## src/rtl/wb_lsu_master.sv

```systemverilog
// Wishbone initiator for core loads/stores: one bus cycle per request, lane steering,
// load extension, misalignment trap. Optional abort timer under WB_MASTER_TIMEOUT_EN.
module wb_lsu_master #(
  parameter int ADDR_W         = 10,
  parameter int TIMEOUT_CYCLES = 255
) (
  input  logic              i_clk,
  input  logic              i_rst,
  input  logic              i_req,
  input  logic              i_we,
  input  logic [ADDR_W-1:0] i_addr,
  input  logic [31:0]       i_wdata,
  input  logic [1:0]        i_size,
  input  logic              i_unsigned,
  output logic              o_busy,
  output logic              o_done,
  output logic [31:0]       o_rdata,
  output logic              o_misaligned,
  output logic              o_timeout,
  output logic              o_wb_cyc,
  output logic              o_wb_stb,
  output logic              o_wb_we,
  output logic [ADDR_W-1:0] o_wb_addr,
  output logic [31:0]       o_wb_data,
  output logic [3:0]        o_wb_sel,
  input  logic              i_wb_ack,
  input  logic              i_wb_stall,
  input  logic [31:0]       i_wb_data
);

  typedef enum logic [1:0] {IDLE, REQ, WAIT, MISAL} state_t;

  state_t      state;
  logic [1:0]  size_q;
  logic        uns_q;

  logic        aligned;
  logic [3:0]  sel_lanes;
  logic [31:0] data_lanes;
  logic [31:0] lane;
  logic [31:0] load_val;
  logic        ack_ok;
  logic        tmo_hit;
  logic        abort;

  always_comb begin
    aligned    = 1'b1;
    sel_lanes  = 4'b1111;
    data_lanes = i_wdata;
    case (i_size)
      2'b00: begin
        sel_lanes  = 4'b0001 << i_addr[1:0];
        data_lanes = {4{i_wdata[7:0]}};
      end
      2'b01: begin
        aligned    = ~i_addr[0];
        sel_lanes  = 4'b0011 << {i_addr[1], 1'b0};
        data_lanes = {2{i_wdata[15:0]}};
      end
      default: aligned = (i_addr[1:0] == 2'b00);
    endcase
  end

  // The latched bus address selects the lane, so extraction follows the request, not the core.
  always_comb begin
    lane     = i_wb_data;
    load_val = i_wb_data;
    case (size_q)
      2'b00: begin
        lane     = i_wb_data >> {o_wb_addr[1:0], 3'b000};
        load_val = {{24{~uns_q & lane[7]}}, lane[7:0]};
      end
      2'b01: begin
        lane     = i_wb_data >> {o_wb_addr[1], 4'b0000};
        load_val = {{16{~uns_q & lane[15]}}, lane[15:0]};
      end
      default: ;
    endcase
  end

`ifdef WB_MASTER_TIMEOUT_EN
  localparam int CNT_W = $clog2(TIMEOUT_CYCLES + 1);
  logic [CNT_W-1:0] tmo_cnt;

  always_ff @(posedge i_clk) begin
    if (i_rst || state == IDLE || state == MISAL) tmo_cnt <= '0;
    else                                          tmo_cnt <= tmo_cnt + 1'b1;
  end

  assign tmo_hit = (tmo_cnt == CNT_W'(TIMEOUT_CYCLES - 1));
`else
  assign tmo_hit = 1'b0;
`endif

  // Acks only count once the strobe has been accepted; an ack on the limit cycle wins.
  assign ack_ok = ((state == REQ) && !i_wb_stall && i_wb_ack) ||
                  ((state == WAIT) && i_wb_ack);
  assign abort  = ((state == REQ) || (state == WAIT)) && !ack_ok && tmo_hit;

  always_ff @(posedge i_clk) begin
    if (i_rst) begin
      state        <= IDLE;
      o_busy       <= 1'b0;
      o_done       <= 1'b0;
      o_rdata      <= '0;
      o_misaligned <= 1'b0;
      o_timeout    <= 1'b0;
      o_wb_cyc     <= 1'b0;
      o_wb_stb     <= 1'b0;
      o_wb_we      <= 1'b0;
      o_wb_addr    <= '0;
      o_wb_data    <= '0;
      o_wb_sel     <= '0;
      size_q       <= '0;
      uns_q        <= 1'b0;
    end else begin
      o_done       <= 1'b0;
      o_misaligned <= 1'b0;
      o_timeout    <= 1'b0;
      if (ack_ok || abort) begin
        state     <= IDLE;
        o_busy    <= 1'b0;
        o_wb_cyc  <= 1'b0;
        o_wb_stb  <= 1'b0;
        o_done    <= 1'b1;
        o_timeout <= abort;
        if (ack_ok && !o_wb_we) o_rdata <= load_val;
      end else begin
        case (state)
          IDLE: begin
            if (i_req) begin
              o_busy <= 1'b1;
              if (aligned) begin
                state     <= REQ;
                o_wb_cyc  <= 1'b1;
                o_wb_stb  <= 1'b1;
                o_wb_we   <= i_we;
                o_wb_addr <= i_addr;
                o_wb_data <= data_lanes;
                o_wb_sel  <= sel_lanes;
                size_q    <= i_size;
                uns_q     <= i_unsigned;
              end else begin
                state        <= MISAL;
                o_done       <= 1'b1;
                o_misaligned <= 1'b1;
              end
            end
          end
          MISAL: begin
            state  <= IDLE;
            o_busy <= 1'b0;
          end
          REQ: begin
            if (!i_wb_stall) begin
              state    <= WAIT;
              o_wb_stb <= 1'b0;
            end
          end
          WAIT: ;
          default: state <= IDLE;
        endcase
      end
    end
  end

endmodule

```

## config.mk

```make
export PLATFORM = ihp-sg13g2
export DESIGN_NAME = wb_lsu_master
export DESIGN_NICKNAME = d
export VERILOG_FILES = /design/src/rtl/wb_lsu_master.sv
export SDC_FILE = /design/constraint.sdc
export NUM_CORES = 1
export LEC_CHECK = 0
export ABC_AREA = 1
export BUFFER_PORTS_ARGS = -buffer_cell sg13g2_buf_2
export CAP_MARGIN = 10
export CELL_PAD_IN_SITES_DETAIL_PLACEMENT = 0
export CELL_PAD_IN_SITES_GLOBAL_PLACEMENT = 1
export CORE_ASPECT_RATIO = 0.5
export CORE_MARGIN = 20
export CORE_UTILIZATION = 35
export DETAILED_ROUTE_END_ITERATION = 8
export PLACE_DENSITY = 0.83
export SYNTH_ARGS = -nofsm -noshare
export SYNTH_HDL_FRONTEND = slang
export SYNTH_SLANG_ARGS = --single-unit
```

## constraint.sdc

```tcl
create_clock -name i_clk -period 1.07 [get_ports i_clk]
set_input_delay 0.0535 -clock i_clk [delete_from_list [all_inputs] [get_ports i_clk]]
set_output_delay 0.0535 -clock i_clk [all_outputs]
set_load 0.03 [all_outputs]
```

==> flow_summary.ini <==
[outcome]
status = finished with violations
violations = fanout limit

[routing]
first_pass_iters = 4
viasPerCell = 5.19
num_vias = 5064
wl_mm = 23.2
dr.first_iter.drc_count = 254
drc_errors = 0
antenna_left = 0
post_drt_wl_per_cell_um = 23.8

[worst_setup_path]
crit_path_frequent_cell = buf_4
crit_family = buffers and inverters
arrival_ns = 1.22
crit_fanout = 8
path_cells = dlygate4sd3_1, buf_2, nand2_1, nor2b_2, nand2_2, buf_4, buf_4, o21ai_1, a21oi_1
cp_num_buf_inv = 4
end_kind = flop
path_class = in2reg
cp.required_ns = 1.24
critical_path.max_stage_delay_ns = 0.38
crit_path_top_delay_cell = dlygate4sd3_1
critPathLaunchType = input pin

[job]
cap_violations = 0

[pwr]
p_leak_uw = 0.811
switchingPower_uw = 2190
p_comb_share_pct = 17.6
power.total_uw = 10100
p_sw_share_pct = 21.6
p_int_uw = 7930
power.density_nw_per_um2 = 767
ir_worst_vdd_mv = 10.6
p_seq_share_pct = 49.4
clkPwrFrac_pct = 33.0

[global_route]
grtUsageTotal_pct = 7.32
grt_pass1_vias = 5030
grt_max_degree = 17
grt_pass1_wl_mm = 34.5
overflow = 0
antenna_found_initial = 0

[logic_synthesis]
synth_area_um2 = 8980
yosysUniqueCellTypes = 27
seq_area_frac_synth_pct = 48.6
avgSynthCellArea_um2 = 14.6
synth_xor_xnor_area_share_pct = 0
synth.area.mux_share_pct = 1.41
netlist.area_leader.share_pct = 48.6
yosysTopAreaCell = dfrbpq_1
synth_compound_area_share_pct = 18.2
yosysWarnings = 1
synthCells = 617
ys_ff_latch = 89
synth_comb_area_leader = simple AND/OR/NAND/NOR gates
synth_simple_gate_area_share_pct = 19.1
synthTopCellsByArea = dfrbpq_1 49%, o21ai_1 8.8%, a21oi_1 8.5%

[cts]
h-tree-depth = 4
clkTransAtPathRegs_ns = 0.03
clockBufferDepth = 2
clk_latency_ns = 0.30
clock_sinks = 89
cts_root_buf = buf_8
cts_tree = built
cts_buffers = 17

[floorplan]
die_area_um2 = 40800
start_util_pct = 36.2
dieWidth_um = 266
pin_count = 168
num_tap_cells = 0
core_um2 = 24800
row_count = 29
chipHeight_um = 153

[final_layout]
n_fill_cell = 1448
n_antenna_cell = 0
stdcell_count = 975
final_layout_size_suffix_gt1_share_pct = 28.1
final_nets = 1053
area_growth_pct = 46.9

[timing]
setup-tns-final_ns = 0
max_freq_mhz = 956
finalWorstSetupSlack_ns = 0.0242
drv_slew = 0
min_period_ns = 1.05
drv_fanout = 1
rsz0062_at_grt = yes
maxSlewHeadroom_pct = 87.3
worstMarginPinSlew_ns = 0.319
min_period_over_period_pct = 97.7
fin_skew_ns = 0.00673
finalHoldViolCount = 0
finalSetupViolations = 0

[place]
placed_cells = 906
gp_congestion = 0.538
hpwlAfterDp_mm = 18.6
io_buffers = 166
pre_cts_ws_ns = -0.180

[hold_path]
hp-class = in2reg
==> per-stage QoR <==
step	hold WS, ns	util (%)	area, um^2
2_1_floorplan	0.163	-	9620
3_3_place_gp	0.200	46.0	11400
3_5_place_dp	0.203	46.0	11400
4_1_cts	0.00111	51.5	12800
5_1_grt	0.00146	53.2	13200
6_report	0.0117	53.2	13200
==> power groups by stage <==
stage / sequential [uW] / combinational, uW / clock (uW)
CTS: 5000 / 1640 / 3390
global placement: 5030 / 1520 / 0
finish: 5000 / 1780 / 3340
floorplan: 5260 / 718 / 0
global route: 5020 / 1930 / 3520
detailed placement: 5040 / 1540 / 0
==> sequential cells by signal (all words and copies together), names as in the netlist <==
| register | count |
|---|---|
| o_rdata | 32 |
| o_wb_data | 32 |
| o_wb_addr | 10 |
| o_wb_sel | 4 |
| size_q | 2 |
| state | 2 |
| o_busy | 1 |
| o_done | 1 |
| o_misaligned | 1 |
| o_wb_cyc | 1 |
| o_wb_stb | 1 |
| o_wb_we | 1 |
| uns_q | 1 |
==> synthesized netlist by cell type <==
cell type,count
dfrbpq_1,89
nor2b_2,1
nor2_2,4
inv_2,1
nor2_1,37
and2_1,3
nand3_1,7
nand2_2,2
mux2_1,7
buf_2,9
nor3_1,21
nor3_2,2
nand2_1,93
o21ai_1,87
tielo,1
a22oi_1,8
nand4_1,16
inv_8,2
a21oi_1,84
buf_1,13
inv_4,1
tiehi,1
nor2b_1,21
inv_1,83
nand2b_1,2
buf_8,13
buf_4,9
==> worst reg2reg max path: stages, from the launching register on <==
cell      delay (ns)
dfrbpq_2        0.20
inv_4           0.04
nand3_1         0.12
inv_2           0.06
nand2_2         0.12
buf_4           0.13
buf_4           0.10
o21ai_1         0.10
a21oi_1         0.05
==> cell usage in the layout (no fill, tap or decap) <==
cell type	instances
buf_8	22
buf_4	9
nand2_1	86
dfrbpq_2	5
nor2_1	31
dlygate4sd3_1	29
inv_1	87
a21oi_1	80
nor3_2	11
buf_16	20
inv_8	2
nor2b_2	2
o21ai_1	87
buf_1	52
nand3_1	7
mux2_1	7
nand2b_1	2
nor3_1	12
tiehi	89
nand4_1	16
inv_2	3
nand2_2	9
nor2_2	10
inv_4	2
and2_1	3
a21oi_2	4
a22oi_1	8
dfrbpq_1	84
buf_2	175
nor2b_1	20
tielo	1
==> kinds of logic after synthesis <==
| family | Yosys count |
|---|---|
| buffers and inverters | 131 |
| other | 2 |
| AND/OR/NAND/NOR | 209 |
| multiplexers | 7 |
| flip-flops | 89 |
| AO/OA/AOI/OAI | 179 |
==> cell type report <==
| type | instances | area (um^2) | share of cell area, % |
|---|---|---|---|
| Sequential cell | 89 | 4370 | 33.1 |
| Multi-Input combinational cell | 395 | 3620 | 27.5 |
| Timing Repair Buffer | 290 | 3250 | 24.6 |
| Clock buffer | 17 | 749 | 5.68 |
| Tie cell | 90 | 653 | 4.95 |
| Inverter | 87 | 515 | 3.91 |
| Clock inverter | 7 | 38.1 | 0.289 |
==> per-layer routing <==
metal	global-route usage, %	wire (um)	share of wire (%)
Metal3	9.75	8380	36
Metal5	0	7	0.030
Metal4	0.0966	750	3.2
Metal2	20.8	14100	61
==> worst paths after layout <==
| check | startpoint | endpoint | slack, ns | cells after the start |
|---|---|---|---|---|
| max reg2reg | state[0] | o_wb_addr[4] | 0.04 | 8 |
| min | i_addr[2] | o_wb_addr[2] | 0.01 | 3 |
| max | i_addr[1] | o_wb_addr[4] | 0.02 | 9 |
| min reg2reg | o_wb_data[1] | o_wb_data[1] | 0.28 | 2 |
==> what timing repair did <==
action	4_1_cts	5_1_grt
hold buffers	29	0
setup buffers	2	15
pin swaps	4	18
hold endpoints to repair	29	0
resized for setup	15	50
endpoints found under the setup margin	19	75
Power figures use the tool's default switching activity.
